==> config.mk <==
export PLATFORM = ihp-sg13g2
export DESIGN_NAME = tx_buf_writer
export DESIGN_NICKNAME = d
export VERILOG_FILES = /design/src/rtl/tx_buf_writer_pkg.sv /design/src/rtl/tx_buf_writer_ptr_cdc_sync.sv /design/src/rtl/tx_buf_writer.sv
export SDC_FILE = /design/constraint.sdc
export NUM_CORES = 1
export LEC_CHECK = 0
export BUFFER_PORTS_ARGS = -buffer_cell sg13g2_buf_2
export CAP_MARGIN = 30
export CORE_MARGIN = 22
export CORE_UTILIZATION = 56
export CTS_BUF_LIST = sg13g2_buf_4
export CTS_CLUSTER_DIAMETER = 150
export DETAILED_ROUTE_END_ITERATION = 6
export PLACE_DENSITY = 0.93
export SKIP_LAST_GASP = 1
export SLEW_MARGIN = 10
export SYNTH_ARGS = -nofsm -noshare
export SYNTH_HDL_FRONTEND = slang
export SYNTH_HIERARCHICAL = 1
export SYNTH_SLANG_ARGS = --single-unit
==> constraint.sdc <==
create_clock -name clk -period 3.3 [get_ports clk]
set_input_delay 0.495 -clock clk [delete_from_list [all_inputs] [get_ports clk]]
set_output_delay 0.495 -clock clk [all_outputs]
set_load 0.01 [all_outputs]
==> src/rtl/tx_buf_writer_pkg.sv <==
// Shared definitions for the DMA-side transmit buffer writer: header layout,
// FSM encoding and the byte-to-qword conversion used when sizing a frame.
package tx_buf_writer_pkg;

    localparam int BYTES_LSB = 32;
    localparam int BYTES_MSB = 47;
    localparam int QW_W      = 14;   // ceil(65535/8) = 8192 needs 14 bits

    typedef enum logic [2:0] {
        ST_IDLE   = 3'd0,
        ST_CHECK  = 3'd1,
        ST_DATA   = 3'd2,
        ST_DROP   = 3'd3,
        ST_COMMIT = 3'd4
    } state_t;

    function automatic logic [QW_W-1:0] qword_count(input logic [15:0] bytes);
        return {1'b0, bytes[15:3]} + {{(QW_W-1){1'b0}}, |bytes[2:0]};
    endfunction

    function automatic logic [63:0] make_header(input logic [15:0] bytes);
        logic [63:0] hdr;
        hdr = '0;
        hdr[BYTES_MSB:BYTES_LSB] = bytes;
        return hdr;
    endfunction

endpackage

==> src/rtl/tx_buf_writer_ptr_cdc_sync.sv <==
// Brings a pointer published by another clock domain across with a toggle/level
// change strobe: 2-flop strobe synchroniser, edge register and 2-flop address staging.
module tx_buf_writer_ptr_cdc_sync #(
    parameter int AW = 10
) (
    input  logic          clk,
    input  logic          reset_n,
    input  logic [AW-1:0] async_addr,
    input  logic          async_change,
    output logic [AW-1:0] sync_addr
);

    logic          chg_s1;
    logic          chg_s2;
    logic          chg_s3;
    logic [AW-1:0] addr_s1;
    logic [AW-1:0] addr_s2;

    // The sender holds the address for at least two of our cycles after a strobe
    // change, so addr_s2 has settled by the time the edge register sees it.
    always_ff @(posedge clk or negedge reset_n) begin
        if (!reset_n) begin
            chg_s1    <= 1'b0;
            chg_s2    <= 1'b0;
            chg_s3    <= 1'b0;
            addr_s1   <= '0;
            addr_s2   <= '0;
            sync_addr <= '0;
        end else begin
            chg_s1  <= async_change;
            chg_s2  <= chg_s1;
            chg_s3  <= chg_s2;
            addr_s1 <= async_addr;
            addr_s2 <= addr_s1;
            if (chg_s2 != chg_s3) begin
                sync_addr <= addr_s2;
            end
        end
    end

endmodule

==> src/rtl/tx_buf_writer.sv <==
// DMA-side writer for the MAC transmit buffer: prepends a header qword per frame,
// writes header and payload, and publishes the committed write pointer.
module tx_buf_writer
    import tx_buf_writer_pkg::*;
#(
    parameter int BF        = 9,
    parameter int MAX_BYTES = 9600,
    parameter int UPD_HOLD  = 4
) (
    input  logic          clk,
    input  logic          reset_n,
    input  logic [63:0]   in_data,
    input  logic          in_valid,
    input  logic          in_sof,
    input  logic          in_eof,
    input  logic [15:0]   in_bytes,
    output logic          in_ready,
    output logic [BF:0]   mem_wr_addr,
    output logic [63:0]   mem_wr_data,
    output logic          mem_wr_en,
    output logic [BF:0]   wr_addr,
    output logic          wr_addr_updated,
    input  logic [BF:0]   commited_rd_address,
    input  logic          commited_rd_address_change,
    output logic [15:0]   drop_count
);

    localparam int          AW    = BF + 1;
    localparam int          HW    = $clog2(UPD_HOLD + 1);
    localparam logic [15:0] MAX_B = 16'(MAX_BYTES);

    state_t          state;
    state_t          state_next;
    logic [AW-1:0]   wr_ptr;
    logic [AW-1:0]   frame_start;
    logic [AW-1:0]   rd_ptr_sync;
    logic [15:0]     bytes_q;
    logic [QW_W-1:0] qwords_q;
    logic [QW_W-1:0] beat_cnt;
    logic [QW_W-1:0] beat_cnt_inc;
    logic [HW-1:0]   hold_cnt;
    logic [AW-1:0]   used;
    logic [AW-1:0]   free;
    logic [15:0]     need;
    logic            last_beat;

    logic            latch_frame;
    logic            hdr_wr;
    logic            beat_acc;
    logic            do_rewind;
    logic            do_commit;
    logic            drop_inc;

    tx_buf_writer_ptr_cdc_sync #(
        .AW (AW)
    ) u_rd_sync (
        .clk          (clk),
        .reset_n      (reset_n),
        .async_addr   (commited_rd_address),
        .async_change (commited_rd_address_change),
        .sync_addr    (rd_ptr_sync)
    );

    // One slot stays empty so wr_ptr == rd_ptr always means empty.
    assign used         = wr_ptr - rd_ptr_sync;
    assign free         = {AW{1'b1}} - used;
    assign need         = 16'(qwords_q) + 16'd1;
    assign beat_cnt_inc = beat_cnt + QW_W'(1);
    assign last_beat    = (beat_cnt_inc == qwords_q);
    assign mem_wr_addr  = wr_ptr;

    // NOTE: every output of this block gets a default first so no path can infer a latch.
    always_comb begin
        state_next  = state;
        in_ready    = 1'b0;
        mem_wr_en   = 1'b0;
        mem_wr_data = '0;
        latch_frame = 1'b0;
        hdr_wr      = 1'b0;
        beat_acc    = 1'b0;
        do_rewind   = 1'b0;
        do_commit   = 1'b0;
        drop_inc    = 1'b0;

        case (state)
            ST_IDLE: begin
                if (in_valid && in_sof) begin
                    latch_frame = 1'b1;
                    if (in_bytes == 16'd0 || in_bytes > MAX_B) begin
                        drop_inc   = 1'b1;
                        state_next = ST_DROP;
                    end else begin
                        state_next = ST_CHECK;
                    end
                end
            end
            ST_CHECK: begin
                if (16'(free) >= need) begin
                    hdr_wr      = 1'b1;
                    mem_wr_en   = 1'b1;
                    mem_wr_data = make_header(bytes_q);
                    state_next  = ST_DATA;
                end
            end
            ST_DATA: begin
                in_ready = 1'b1;
                if (in_valid) begin
                    beat_acc    = 1'b1;
                    mem_wr_en   = 1'b1;
                    mem_wr_data = in_data;
                    if (last_beat && in_eof) begin
                        state_next = ST_COMMIT;
                    end else if (last_beat || in_eof) begin
                        // Length disagrees with the header: abandon the frame in place.
                        do_rewind  = 1'b1;
                        drop_inc   = 1'b1;
                        state_next = in_eof ? ST_IDLE : ST_DROP;
                    end
                end
            end
            ST_DROP: begin
                in_ready = 1'b1;
                if (in_valid && in_eof) begin
                    state_next = ST_IDLE;
                end
            end
            ST_COMMIT: begin
                if (hold_cnt == '0) begin
                    do_commit  = 1'b1;
                    state_next = ST_IDLE;
                end
            end
            default: state_next = ST_IDLE;
        endcase
    end

    always_ff @(posedge clk or negedge reset_n) begin
        if (!reset_n) begin
            state           <= ST_IDLE;
            wr_ptr          <= '0;
            frame_start     <= '0;
            bytes_q         <= '0;
            qwords_q        <= '0;
            beat_cnt        <= '0;
            hold_cnt        <= '0;
            wr_addr         <= '0;
            wr_addr_updated <= 1'b0;
            drop_count      <= '0;
        end else begin
            state <= state_next;

            if (latch_frame) begin
                bytes_q  <= in_bytes;
                qwords_q <= qword_count(in_bytes);
            end

            if (hdr_wr) begin
                frame_start <= wr_ptr;
                wr_ptr      <= wr_ptr + AW'(1);
                beat_cnt    <= '0;
            end else if (do_rewind) begin
                wr_ptr <= frame_start;
            end else if (beat_acc) begin
                wr_ptr   <= wr_ptr + AW'(1);
                beat_cnt <= beat_cnt_inc;
            end

            if (drop_inc && drop_count != 16'hFFFF) begin
                drop_count <= drop_count + 16'd1;
            end

            // The qualifier is a flop so the MAC side samples a glitch-free level.
            if (do_commit) begin
                wr_addr         <= wr_ptr;
                hold_cnt        <= HW'(UPD_HOLD);
                wr_addr_updated <= 1'b1;
            end else begin
                if (hold_cnt != '0) begin
                    hold_cnt <= hold_cnt - HW'(1);
                end
                wr_addr_updated <= (hold_cnt > HW'(1));
            end
        end
    end

endmodule
# == Word-level counts from Yosys, hierarchy flattened ==
# Cells that the tools add are included.
# totals
reg_bits,130
elab_cells,97
# op_classes
add_sub_neg,8
magnitude_cmp,3
eq_ne,14
mux,39
n_reduce_logical,17
# op_table
op,count
case mux 64 bit (2 select lines),1
two-way mux 64 bit,1
two-way mux 48 bit,1
two-way mux 14 bit,3
two-way mux 10 bit,3
two-way mux 3 bit,9
"adder 16 x 1 -> 16 bit, second input constant",1
"greater-than comparator 16 x 14 -> 1 bit, second input constant",1
zero test 16 bit,1
two-way mux 1 bit,16
"!= test 16 bit, second input constant",1
"adder 14 x 1 -> 15 bit, second input constant",1
greater-or-equal comparator 10 x 15 -> 1 bit,1
case mux 3 bit (5 select lines),1
adder 13 x 1 -> 14 bit,1
"adder 14 x 1 -> 14 bit, second input constant",1
equality test 14 bit,1
"!= test 2 bit, second input constant",6
"adder 10 x 1 -> 10 bit, second input constant",1
subtractor 10 bit,1
"subtractor 10 bit, first input constant",1
"equality test 3 x 2 -> 1 bit, second input constant",2
zero test 3 bit,2
AND reduction 6 bit,1
15 further kinds,23

# == Logic depth before layout (Yosys ltp) ==
# Gate-level depths: netlist of the first run.
# logic_depth
word_depth,9
ltp_mapped,20

# == Cells and area by module ==
# Netlist of the first run, hierarchy kept.
# by_module_without_submodules
module,n_inst,cells_per_inst,area_per_inst_um2,seq_area_each_um2
tx_buf_writer,1,854,12060.1,4751.9
tx_buf_writer_ptr_cdc_sync,1,45,1836.2,1616.6

# == Worst setup path after synthesis of the first run ==
# No wires, ideal clock.
# synth_timing
path_kind,register -> output
from,"register wr_ptr[2], in the netlist mem_wr_addr[2]"
to,output mem_wr_data[38]
t_arrival_ps,2060
required_ps,2805
setup_slack_ps,745
stages_incl_launch_ff,16
path_cell_list,dfrbpq_1 -> buf_8 -> nor2b_2 -> o21ai_1 -> or3_1 -> buf_2 -> nand3_1 -> a221oi_1 -> or2_1 -> nand3b_1 -> a21o_1 -> a221oi_1 -> nand3_1 -> buf_4 -> buf_4 -> o21ai_1
# synth_between
elab_chain_len,5
# synth_lines
item,line_no,text
start: declaration,tx_buf_writer.sv:34,logic [AW-1:0] wr_ptr;
start signal: assignment,tx_buf_writer.sv:159,wr_ptr <= wr_ptr + AW'(1);
start signal: assignment,tx_buf_writer.sv:162,wr_ptr <= frame_start;
start signal: assignment,tx_buf_writer.sv:164,wr_ptr <= wr_ptr + AW'(1);
subtractor 10 bit,tx_buf_writer.sv:65,assign used = wr_ptr - rd_ptr_sync;
subtractor 10 bit,tx_buf_writer.sv:66,assign free = {AW{1'b1}} - used;
greater-or-equal comparator 10 x 15 -> 1 bit,tx_buf_writer.sv:98,if (16'(free) >= need) begin
two-way mux 48 bit,tx_buf_writer.sv:98,
case mux 64 bit (2 select lines),tx_buf_writer.sv:85,case (state)
end: declaration,tx_buf_writer.sv:19,"output logic [63:0] mem_wr_data,"
# No other way between the ends.

# == Worst setup path in the final report of the first run ==
# layout_timing
from,"register wr_ptr[1], in the netlist mem_wr_addr[1]"
to,output mem_wr_data[35]
# Same word-level chain as after synthesis.

==> results of run 1 <==
==> placed cells by master (no fill, tap or decap), drive strengths merged, types with 7 or more instances in the layout <==
cell type and instances:
buf 335, dfrbpq 130, o21ai 93, nand2 83
and2 64, inv 61, nor2 58, a21oi 50
mux2 39, nor3 37, xnor2 31, nand3 23
a221oi 21, xor2 20, nand2b 17, nor2b 17
a21o 15, nor4 14, nand4 12, and3 8
a22oi 7
==> layout make-up <==
cell class / count / area share, %
Timing Repair Buffer: 286 / 15.03
Multi-Input combinational cell: 631 / 39.56
Clock buffer: 49 / 4.354
Clock inverter: 2 / 0.06664
Sequential cell: 130 / 38.99
Inverter: 59 / 1.999
==> cells by family (layout without fill, tap and decap cells) <==
logic type	after synthesis	after routing	share of synthesized area (%)
flops	130	130	45.83
xor+xnor	51	51	5.327
compound gates	186	186	13.49
mux	39	39	5.092
buf+inv	138	396	7.756
simple gates	355	355	22.51
==> path summary, 6_finish.rpt <==
check                                  endpoint  slack, ns  cells after the start
max                             mem_wr_data[35]       0.13                     16
max reg2reg                       drop_count[4]       0.33                     13
min reg2reg                u_rd_sync/addr_s2[1]       0.19                      0
min                        u_rd_sync/addr_s1[5]       0.19                      1
max in group asynchronous        mem_wr_addr[1]       2.24                      4
min in group asynchronous  u_rd_sync/addr_s2[2]       0.49                      2
==> metrics by stage <==
stage / area (µm²) / utilization, % / std cells / setup TNS [ns]
after floorplan: 13900 / - / 899 / 0
after global placement: 15450 / 63.30 / 1087 / 0
after detailed placement: 15450 / 63.30 / 1087 / 0
after CTS: 16210 / 66.43 / 1142 / 0
after global routing: 16340 / 66.95 / 1157 / -0.1999
final: 16340 / 66.95 / 1157 / 0
==> state kept, by name (all words and copies together), names as in the netlist, 3 cells and up <==
signal,flops
wr_addr,10
frame_start,10
qwords_q,14
beat_cnt,14
u_rd_sync/sync_addr,10
hold_cnt,3
u_rd_sync/addr_s2,10
bytes_q,16
u_rd_sync/addr_s1,10
drop_count,16
mem_wr_addr,10
state,3
==> metal layers <==
metal   part of all wire [%]  GRT usage [%]  vias to the layer above
Metal2                    48          25.64                     3319
Metal4                   5.8         0.2670                        0
Metal3                    46          16.80                      292
Metal1                     -              -                     3647
Metal5                     0              0                        -
==> report_power, final <==
group	internal, µW	total (µW)	switching [µW]
Clock	542	959	417
Combinational	652	1460	812
Sequential	2580	2800	225
==> repair_timing <==
item / 4_1_cts / 5_1_grt
resized for setup: 1 / 3
cloned: 0 / 0
hold endpoints to repair: 0 / 0
endpoints found under the setup margin: 16 / 17
pin swaps: 2 / 12
setup buffers: 4 / 15
==> flow_metrics.env, run 1 <==
export IMPL_final_critical_path_setup_slack_ns=0.1332
export IMPL_io_pins=199
export IMPL_worst_endpoint_arrival_ns=2.67
export IMPL_post_drt_via_cell_ratio=6.273
export IMPL_timing_hold_ws_ns=0.1898
export IMPL_violated_checks="max-fanout violations"
export IMPL_yosysMostFrequentCell="sg13g2_dfrbpq_1"
export IMPL_cts_made_buffers=49
export IMPL_crit_path_cell_trace="nand2b_2 -> o21ai_1 -> or3_1 -> buf_1 -> nand4_1 -> a21o_1 -> nand4_1 -> o21ai_1 -> and2_1 -> a221oi_1 -> buf_2 -> nand3_1 -> buf_4 -> buf_1 -> o21ai_1 -> buf_2"
export IMPL_synth_seq_cells=130
export IMPL_timing_worst_setup_path_type="reg -> out"
export IMPL_fanout_violations=1
export IMPL_dr_pass1_iters=4
export IMPL_max_cap_violations=0
export IMPL_synthFlopType="sg13g2_dfrbpq_1"
export IMPL_cp_num_buf_inv=5
export IMPL_holdCritStartpoint="commited_rd_address[5]"
export IMPL_synthTopCellsByCount="sg13g2_dfrbpq_1, sg13g2_o21ai_1, sg13g2_nand2_1"
export IMPL_routed_via_count=7258
export IMPL_die_height_um=201.5
export IMPL_tightestPinTransition_ns=0.3602
export IMPL_crit_fanout=6
export IMPL_yosys_top_cells_area="sg13g2_dfrbpq_1, sg13g2_o21ai_1, sg13g2_mux2_1"
export IMPL_setup_violations_final=0
export IMPL_finalPower_uw=5225
export IMPL_num_antenna_cells=0
export IMPL_setup_worst_path_end_class="output pin"
export IMPL_vias_in_the_first_global_route=6969
export IMPL_worst_skew_pair_late_latency_ns=0.40
export IMPL_seq_area_frac_synth_pct=45.83
export IMPL_finalWirelength_um=31690
export IMPL_slowest_delay_ns=0.22
export IMPL_cts_tree="done"
export IMPL_gp_congestion=0.6485
export IMPL_grt_start_max_net_pins=17
export IMPL_globalRouteTotalUtil_pct=10.43
export IMPL_period_needed_ns=3.167
export IMPL_final_setup_skew_ns=0.01409
export IMPL_grt_overflow_total=0
export IMPL_multi_input_area_um2=6463
export IMPL_final_fill_count=1088
export IMPL_p_per_area_nw_per_um2=319.9
export IMPL_synth_distinct_cells=34
export IMPL_synth_warnings=4
export IMPL_ir_worst_vdd_v=0.003534
export IMPL_ff_latch_area_um2=6369
export IMPL_detailedPlacementHpwl_um=24860
export IMPL_deepest_clock_path_buffer_count=3
export IMPL_final_min_period_over_clock_period_pct=95.96
export IMPL_post_synth_net_total=995
export IMPL_cts_root_buf="sg13g2_buf_4"
export IMPL_starting_density_of_the_core_pct=56.95
export IMPL_syn_mean_instance_area_um2=15.46
export IMPL_max_clock_freq_ghz=0.3158
export IMPL_timing_max_transition_violations_final=0
export IMPL_horizontal_extent_of_the_die_um=201.5
export IMPL_netlist_top_cell_by_area="sg13g2_dfrbpq_1"
export IMPL_worst_setup_hold_path_clk_slew_ns=0.04
export IMPL_crit_family="simple AND/OR/NAND/NOR gates"
export IMPL_first_pass_grt_wire_length_um=47810
export IMPL_num_rows=41
export IMPL_post_route_drc_count=0
export IMPL_numClockSinks=130
export IMPL_metal2_wirelength_um=15190
export IMPL_cp_startpoint="mem_wr_addr[1]"
export IMPL_die_area_um2=40610
export IMPL_cp_most_frequent_cell="sg13g2_o21ai_1"
export IMPL_cts_htree_levels=5
export IMPL_detailedPlace_worstSlack_ns=0.1918
export IMPL_fraction_of_final_layout_cells_sized_beyond_drive_strength_1_pct=22.56
export IMPL_slew_headroom_pct=85.63
export IMPL_drtAntennaViolNets=0
export IMPL_critPathLaunchType="register"
export IMPL_finish_net_count=1253
export IMPL_synth_top_cell_area_share_pct=45.83
export IMPL_drt_wirelength_per_cell_um=27.39
export IMPL_antenna_found_initial=0
export IMPL_placement_io_buffers=198
export IMPL_floorplan_tapcells=0
export IMPL_leakage_uw=0.6240
export IMPL_worst_endpoint_required_ns=2.80
export IMPL_drt_iter0_markers=592
export IMPL_core_area_um2=24400
export IMPL_cts_hold_repair_buffers=0
export IMPL_hold_class="in -> reg"
export IMPL_post_synth_instance_area_um2=13900
export IMPL_reg2reg_start="beat_cnt[1]"
export IMPL_cpMaxStageDelayCell="sg13g2_o21ai_1"
export IMPL_areaGrowthSynthToFinish_pct=17.55
export IMPL_synthesis_instances=899
export IMPL_run_status="complete, but fails checks"
export IMPL_timing_hold_violations_final=0
export IMPL_metal4RoutedLength_um=1844
export IMPL_dr_wl_metal3_um=14660
Power figures use the tool's default switching activity.
==> inputs of run 2 (changes only) <==
==> constraint.sdc (replaced) <==
create_clock -name clk -period 3 [get_ports clk]
set_input_delay 0.45 -clock clk [delete_from_list [all_inputs] [get_ports clk]]
set_output_delay 0.45 -clock clk [all_outputs]
set_load 0.01 [all_outputs]
==> run 2 against run 1 <==
  * Sequential share of layout area fell by 0.58 points
  * Highest routed layer unchanged
  * Cell count increased by 1.4%
  * Die area unchanged
  * Hold slack got worse by 0.048 ns
  * Via count is 3.6% higher
  * Critical path type unchanged
  * Clock power rose by 11%
  * The run ends with max-fanout violations, negative setup slack unresolved
==> flow_metrics.env, run 2 (synthesized netlist as in run 1, its figures left out) <==
export IMPL_reg2reg_start="mem_wr_addr[2]"
export IMPL_timing_max_transition_violations_final=0
export IMPL_finish_net_count=1269
export IMPL_setup_repair_after_global_routing_missed_its_margin="yes"
export IMPL_placement_io_buffers=198
export IMPL_post_route_drc_count=0
export IMPL_holdCritStartpoint="commited_rd_address[5]"
export IMPL_fraction_of_final_layout_cells_sized_beyond_drive_strength_1_pct=23.87
export IMPL_horizontal_extent_of_the_die_um=201.5
export IMPL_layout_cell_area_non_filler_um2=16600
export IMPL_final_common_cell="sg13g2_buf_2"
export IMPL_grt_start_max_net_pins=17
export IMPL_layout_cells_most_common_list="sg13g2_buf_2, sg13g2_dfrbpq_1, sg13g2_o21ai_1, sg13g2_buf_1, sg13g2_nand2_1"
export IMPL_post_drt_via_cell_ratio=6.410
export IMPL_core_area_um2=24400
export IMPL_final_std_cells_w_o_fill=1173
export IMPL_largestRegisters="bytes_q x16, drop_count x16"
export IMPL_die_area_um2=40610
export IMPL_cts_made_buffers=49
export IMPL_vias_in_the_first_global_route=7123
export IMPL_detailedPlacementHpwl_um=25100
export IMPL_leakage_uw=0.6269
export IMPL_detailed_place_area_um2=15490
export IMPL_globalRouteTotalUtil_pct=10.61
export IMPL_hold_class="in -> reg"
export IMPL_first_pass_grt_wire_length_um=48690
export IMPL_setup_violations_final=16
export IMPL_run_status="complete, but fails checks"
export IMPL_drt_iter0_markers=678
export IMPL_io_pins=199
export IMPL_ff_latch_area_um2=6376
export IMPL_worst_endpoint_arrival_ns=2.64
export IMPL_fanout_violations=1
export IMPL_p_per_area_nw_per_um2=353.0
export IMPL_crit_family="compound AO/OA/AOI/OAI gates"
export IMPL_dr_pass1_iters=5
export IMPL_starting_density_of_the_core_pct=56.95
export IMPL_grt_overflow_total=0
export IMPL_worst_endpoint_required_ns=2.55
export IMPL_crit_path_cell_trace="nand2b_1 -> o21ai_1 -> buf_1 -> or3_1 -> nand3_1 -> a221oi_1 -> or2_1 -> nand3b_1 -> a21o_1 -> a221oi_1 -> nand3_1 -> buf_8 -> buf_8 -> o21ai_1 -> buf_2"
export IMPL_metal2_wirelength_um=16080
export IMPL_num_rows=41
export IMPL_timing_worst_setup_path_type="reg -> out"
export IMPL_max_cap_violations=0
export IMPL_cts_htree_levels=5
export IMPL_final_setup_skew_ns=0.01445
export IMPL_maxUsedRoutingLayer="Metal4"
export IMPL_die_height_um=201.5
export IMPL_finalWirelength_um=33240
export IMPL_dp_cells=1091
export IMPL_worst_r2r_setup_slack_ns=0.18
export IMPL_ir_worst_vdd_v=0.004805
export IMPL_floorplan_tapcells=0
export IMPL_critPathLaunchType="register"
export IMPL_dr_wl_metal3_um=15060
export IMPL_final_min_period_over_clock_period_pct=103.0
export IMPL_cp_num_buf_inv=4
export IMPL_cts_root_buf="sg13g2_buf_4"
export IMPL_timing_hold_violations_final=0
export IMPL_slew_headroom_pct=82.75
export IMPL_setup_worst_path_end_class="output pin"
export IMPL_slowest_delay_ns=0.22
export IMPL_deepest_clock_path_buffer_count=3
export IMPL_worst_skew_pair_late_latency_ns=0.40
export IMPL_cpMaxStageDelayCell="sg13g2_a221oi_1"
export IMPL_worst_setup_hold_path_clk_slew_ns=0.04
export IMPL_gp_congestion=0.6592
export IMPL_violated_checks="max-fanout violations, negative setup slack"
export IMPL_final_critical_path_setup_slack_ns=-0.08962
export IMPL_tightestPinTransition_ns=0.4326
export IMPL_crit_fanout=6
export IMPL_drt_wirelength_per_cell_um=28.33
export IMPL_metal4RoutedLength_um=2094
export IMPL_drtAntennaViolNets=0
export IMPL_routed_via_count=7519
export IMPL_final_fill_count=1018
export IMPL_cts_tree="done"
export IMPL_num_antenna_cells=0
export IMPL_period_needed_ns=3.090
export IMPL_max_clock_freq_ghz=0.3237
export IMPL_areaGrowthSynthToFinish_pct=19.45
export IMPL_antenna_found_initial=0
export IMPL_cp_startpoint="mem_wr_addr[1]"
export IMPL_numClockSinks=130
export IMPL_cts_hold_repair_buffers=0
export IMPL_multi_input_area_um2=6499
## run 2: changes by cell type in the layout (fill, tap and decap cells not counted), sizes merged
cell and change:
buf +16
## run 2: cell type report
class	instances	share of cell area, %
inverters	59	1.967
multi-input cells	631	39.15
clock inverters	2	0.06558
clock buffers	49	4.285
flip-flops and latches	130	38.41
repair buffers	302	16.12
## run 2: through the flow
stage	total power [µW]	hold WS [ns]	util [%]	TNS [ns]	setup slack, ns
2_1_floorplan	4161	0.1836	-	0	0.4896
3_3_place_gp	4578	0.1848	63.49	0	0.2093
3_5_place_dp	4644	0.1842	63.49	0	0.07178
4_1_cts	5756	0.1326	67.35	-0.008084	-0.008084
5_1_grt	6117	0.07441	68.03	-4.215	-0.2835
6_report	5860	0.1415	68.03	-0.9194	-0.08962
## run 2: path summary, 6_finish.rpt
| path | endpoint | cells past startpoint |
|---|---|---|
| max in group asynchronous | u_rd_sync/addr_s2[5] | 4 |
| worst min-delay path | u_rd_sync/addr_s1[5] | 1 |
| worst max register to register | beat_cnt[7] | 20 |
| worst min register to register | u_rd_sync/addr_s2[0] | 0 |
| min in group asynchronous | u_rd_sync/addr_s2[9] | 2 |
| worst max-delay path | mem_wr_data[38] | 15 |
## run 2: repair_timing
action	in CTS	in global routing
setup buffers	19	13
gates resized for setup	13	15
setup endpoints to repair	17	18
pin swaps	14	22
## run 2: where the power goes
group	switching [µW]	total (µW)	internal, µW
logic	948	1710	763
registers	255	3090	2840
clock network	461	1060	596
## run 2: layer usage
layer   vias up  track usage (%)
Metal1     3686                -
Metal2     3459            26.12
Metal3      374            16.91
Metal4        0           0.4895
Metal5        -                0
==> inputs of run 3 (changes only) <==
--- a/config.mk
+++ b/config.mk
@@ -9,7 +9,7 @@
 export CAP_MARGIN = 30
 export CORE_MARGIN = 22
 export CORE_UTILIZATION = 56
-export CTS_BUF_LIST = sg13g2_buf_4
+export CTS_BUF_LIST = sg13g2_buf_4 sg13g2_buf_8
 export CTS_CLUSTER_DIAMETER = 150
 export DETAILED_ROUTE_END_ITERATION = 6
 export PLACE_DENSITY = 0.93
==> run 3 against run 2 <==
  * The run still ends with max-fanout violations, negative setup slack unresolved
  * Sequential cell count unchanged
  * Routed wire length increased by 2.5%
  * Fmax increased by 1.1%
  * Cell count decreased by 0.17%
  * Clock power increased by 67%
  * Clock skew decreased by 0.0030 ns
  * Global-route usage increased by 0.27 points
  * Non-clock buffer count decreased by 2
  * Sequential power about the same
  * Die area unchanged
  * First-iteration DRC count decreased by 1.0%
==> flow_metrics.env, run 3 (synthesized netlist as in run 1, its figures left out) <==
export IMPL_die_area_um2=40610
export IMPL_detailedPlace_worstSlack_ns=0.07178
export IMPL_floorplan_tapcells=0
export IMPL_detailedPlacementHpwl_um=25100
export IMPL_areaGrowthSynthToFinish_pct=22.05
export IMPL_final_min_period_over_clock_period_pct=101.9
export IMPL_drt_iter0_markers=671
export IMPL_final_setup_skew_ns=0.01143
export IMPL_max_cap_violations=0
export IMPL_worst_skew_pair_late_latency_ns=0.31
export IMPL_top_usage_layer="Metal2"
export IMPL_worst_r2r_setup_slack_ns=0.09
export IMPL_finalWirelength_um=34070
export IMPL_core_area_um2=24400
export IMPL_grt_util_metal2_pct=27.13
export IMPL_post_drt_via_cell_ratio=6.511
export IMPL_max_clock_freq_ghz=0.3272
export IMPL_num_rows=41
export IMPL_largestRegisters="bytes_q x16, drop_count x16"
export IMPL_grt_start_max_net_pins=17
export IMPL_antenna_found_initial=0
export IMPL_final_std_cells_w_o_fill=1171
export IMPL_clockPowerShare_pct=27.0
export IMPL_timing_worst_setup_path_type="reg -> out"
export IMPL_placement_io_buffers=198
export IMPL_swShare_pct=27.02
export IMPL_dr_pass1_iters=5
export IMPL_cts_hold_repair_buffers=0
export IMPL_regToRegEndpoint="beat_cnt[7]"
export IMPL_num_antenna_cells=0
export IMPL_routed_via_count=7624
export IMPL_gp_congestion=0.6592
export IMPL_layout_cells_most_common_list="sg13g2_buf_2, sg13g2_dfrbpq_1, sg13g2_buf_1, sg13g2_o21ai_1, sg13g2_nand2_1"
export IMPL_grt_overflow_total=0
export IMPL_drtAntennaViolNets=0
export IMPL_finish_net_count=1267
export IMPL_worst_endpoint_arrival_ns=2.61
export IMPL_detailed_place_area_um2=15490
export IMPL_period_needed_ns=3.056
export IMPL_crit_fanout=8
export IMPL_rr_worst_depth=17
export IMPL_io_pins=199
export IMPL_final_critical_path_setup_slack_ns=-0.05638
export IMPL_crit_path_end="mem_wr_data[43]"
export IMPL_final_common_cell="sg13g2_buf_2"
export IMPL_reg2reg_start="u_rd_sync/sync_addr[0]"
export IMPL_hold_class="reg -> reg"
export IMPL_cts_root_buf="sg13g2_buf_8"
export IMPL_timing_hold_violations_final=0
export IMPL_crit_path_cell_trace="nand2b_1 -> nor3_2 -> or3_1 -> nand3_1 -> a221oi_1 -> or2_1 -> nand3b_1 -> a21o_1 -> a221oi_1 -> nand3_1 -> buf_8 -> buf_8 -> o21ai_1 -> buf_2"
export IMPL_vias_in_the_first_global_route=7114
export IMPL_fraction_of_final_layout_cells_sized_beyond_drive_strength_1_pct=23.40
export IMPL_seq_power_share_pct=47.3
export IMPL_setup_repair_after_global_routing_missed_its_margin="yes"
export IMPL_grtUsagemetal3_pct=17.08
export IMPL_leakage_uw=0.6174
export IMPL_worst_endpoint_required_ns=2.55
export IMPL_power_internal_uw=4779
export IMPL_holdCritStartpoint="u_rd_sync/addr_s1[0]"
export IMPL_cts_tree="done"
export IMPL_comb_power_share_pct=25.7
export IMPL_ir_worst_vdd_v=0.006640
export IMPL_critPathLaunchType="register"
export IMPL_setup_violations_final=14
export IMPL_p_per_area_nw_per_um2=386.2
export IMPL_worst_setup_hold_path_clk_slew_ns=0.03
export IMPL_min_delay_path_depth=0
export IMPL_violated_checks="max-fanout violations, negative setup slack"
export IMPL_setup_worst_path_end_class="output pin"
export IMPL_slowest_delay_ns=0.22
export IMPL_cts_htree_levels=5
export IMPL_numClockSinks=130
export IMPL_dp_cells=1091
export IMPL_grt_metal4_usage_pct=0.4895
export IMPL_cp_startpoint="u_rd_sync/sync_addr[0]"
export IMPL_timing_max_transition_violations_final=0
export IMPL_drt_wirelength_per_cell_um=29.09
export IMPL_slew_headroom_pct=83.49
export IMPL_horizontal_extent_of_the_die_um=201.5
export IMPL_deepest_clock_path_buffer_count=3
export IMPL_globalRouteTotalUtil_pct=10.88
export IMPL_first_pass_grt_wire_length_um=49840
export IMPL_layout_cell_area_non_filler_um2=16960
export IMPL_starting_density_of_the_core_pct=56.95
export IMPL_fanout_violations=1
export IMPL_cpMaxStageDelayCell="sg13g2_dfrbpq_1"
export IMPL_post_route_drc_count=0
export IMPL_die_height_um=201.5
export IMPL_tightestPinTransition_ns=0.4140
export IMPL_switching_power_uw=1770
export IMPL_cts_made_buffers=49
export IMPL_run_status="complete, but fails checks"
-- run 3: cell count changes in the layout (fill, tap and decap cells not counted), sizes merged --
cell | before | now
buf | 351 | 349
-- run 3: power by group through the flow --
| stage | combinational (µW) | clock (µW) | sequential, µW |
|---|---|---|---|
| final | 1690 | 1770 | 3100 |
| after global routing | 1830 | 1850 | 3130 |
| after CTS | 1600 | 1770 | 3090 |
| after detailed placement | 1550 | 0 | 3100 |
| after global placement | 1500 | 0 | 3080 |
| after floorplan | 1180 | 0 | 2980 |
-- run 3: area by class of cell --
| class | count | area, µm² |
|---|---|---|
| Clock inverter | 2 | 10.89 |
| Clock buffer | 49 | 1156 |
| Inverter | 59 | 326.6 |
| Fill cell | 992 | 7439 |
| Multi-Input combinational cell | 631 | 6499 |
| Sequential cell | 130 | 6374 |
| Timing Repair Buffer | 300 | 2595 |
-- run 3: metal layers --
metal	wire, µm	vias up
Metal5	79	-
Metal4	2377	13
Metal3	15230	417
Metal2	16380	3516
Metal1	-	3678
-- run 3: worst min path at each step --
stage / end / slack [ns]
2_1_floorplan: u_rd_sync/addr_s2[0] / 0.18
3_3_place_gp: u_rd_sync/addr_s2[9] / 0.18
3_5_place_dp: u_rd_sync/addr_s2[2] / 0.18
4_1_cts: u_rd_sync/addr_s2[9] / 0.19
5_1_grt: u_rd_sync/addr_s2[9] / 0.19
6_report: u_rd_sync/addr_s2[0] / 0.19
-- run 3: through the flow --
stage | util [%] | setup TNS (ns) | total power [µW] | hold WS (ns)
after floorplan | - | 0 | 4161 | 0.1836
after global placement | 63.49 | 0 | 4578 | 0.1848
after CTS | 68.44 | -0.01359 | 6452 | 0.1902
after global routing | 69.51 | -2.355 | 6816 | 0.1923
final | 69.51 | -0.3990 | 6550 | 0.1896
after detailed placement | 63.49 | 0 | 4644 | 0.1842
-- run 3: what timing repair did --
| item | CTS | global route |
|---|---|---|
| pin swaps | 5 | 20 |
| setup endpoints to repair | 17 | 17 |
| setup buffers | 4 | 26 |
| gates resized for setup | 4 | 16 |
| gates cloned | 0 | 0 |
-- run 3: worst max-delay path: cells and delay by family (launching register included) --
kind,cells,cell delay [ns]
DFF,1,0.22
AOI/OAI and AO/OA,4,0.68
and+or+nand+nor,7,1.05
buffers and inverters,3,0.36
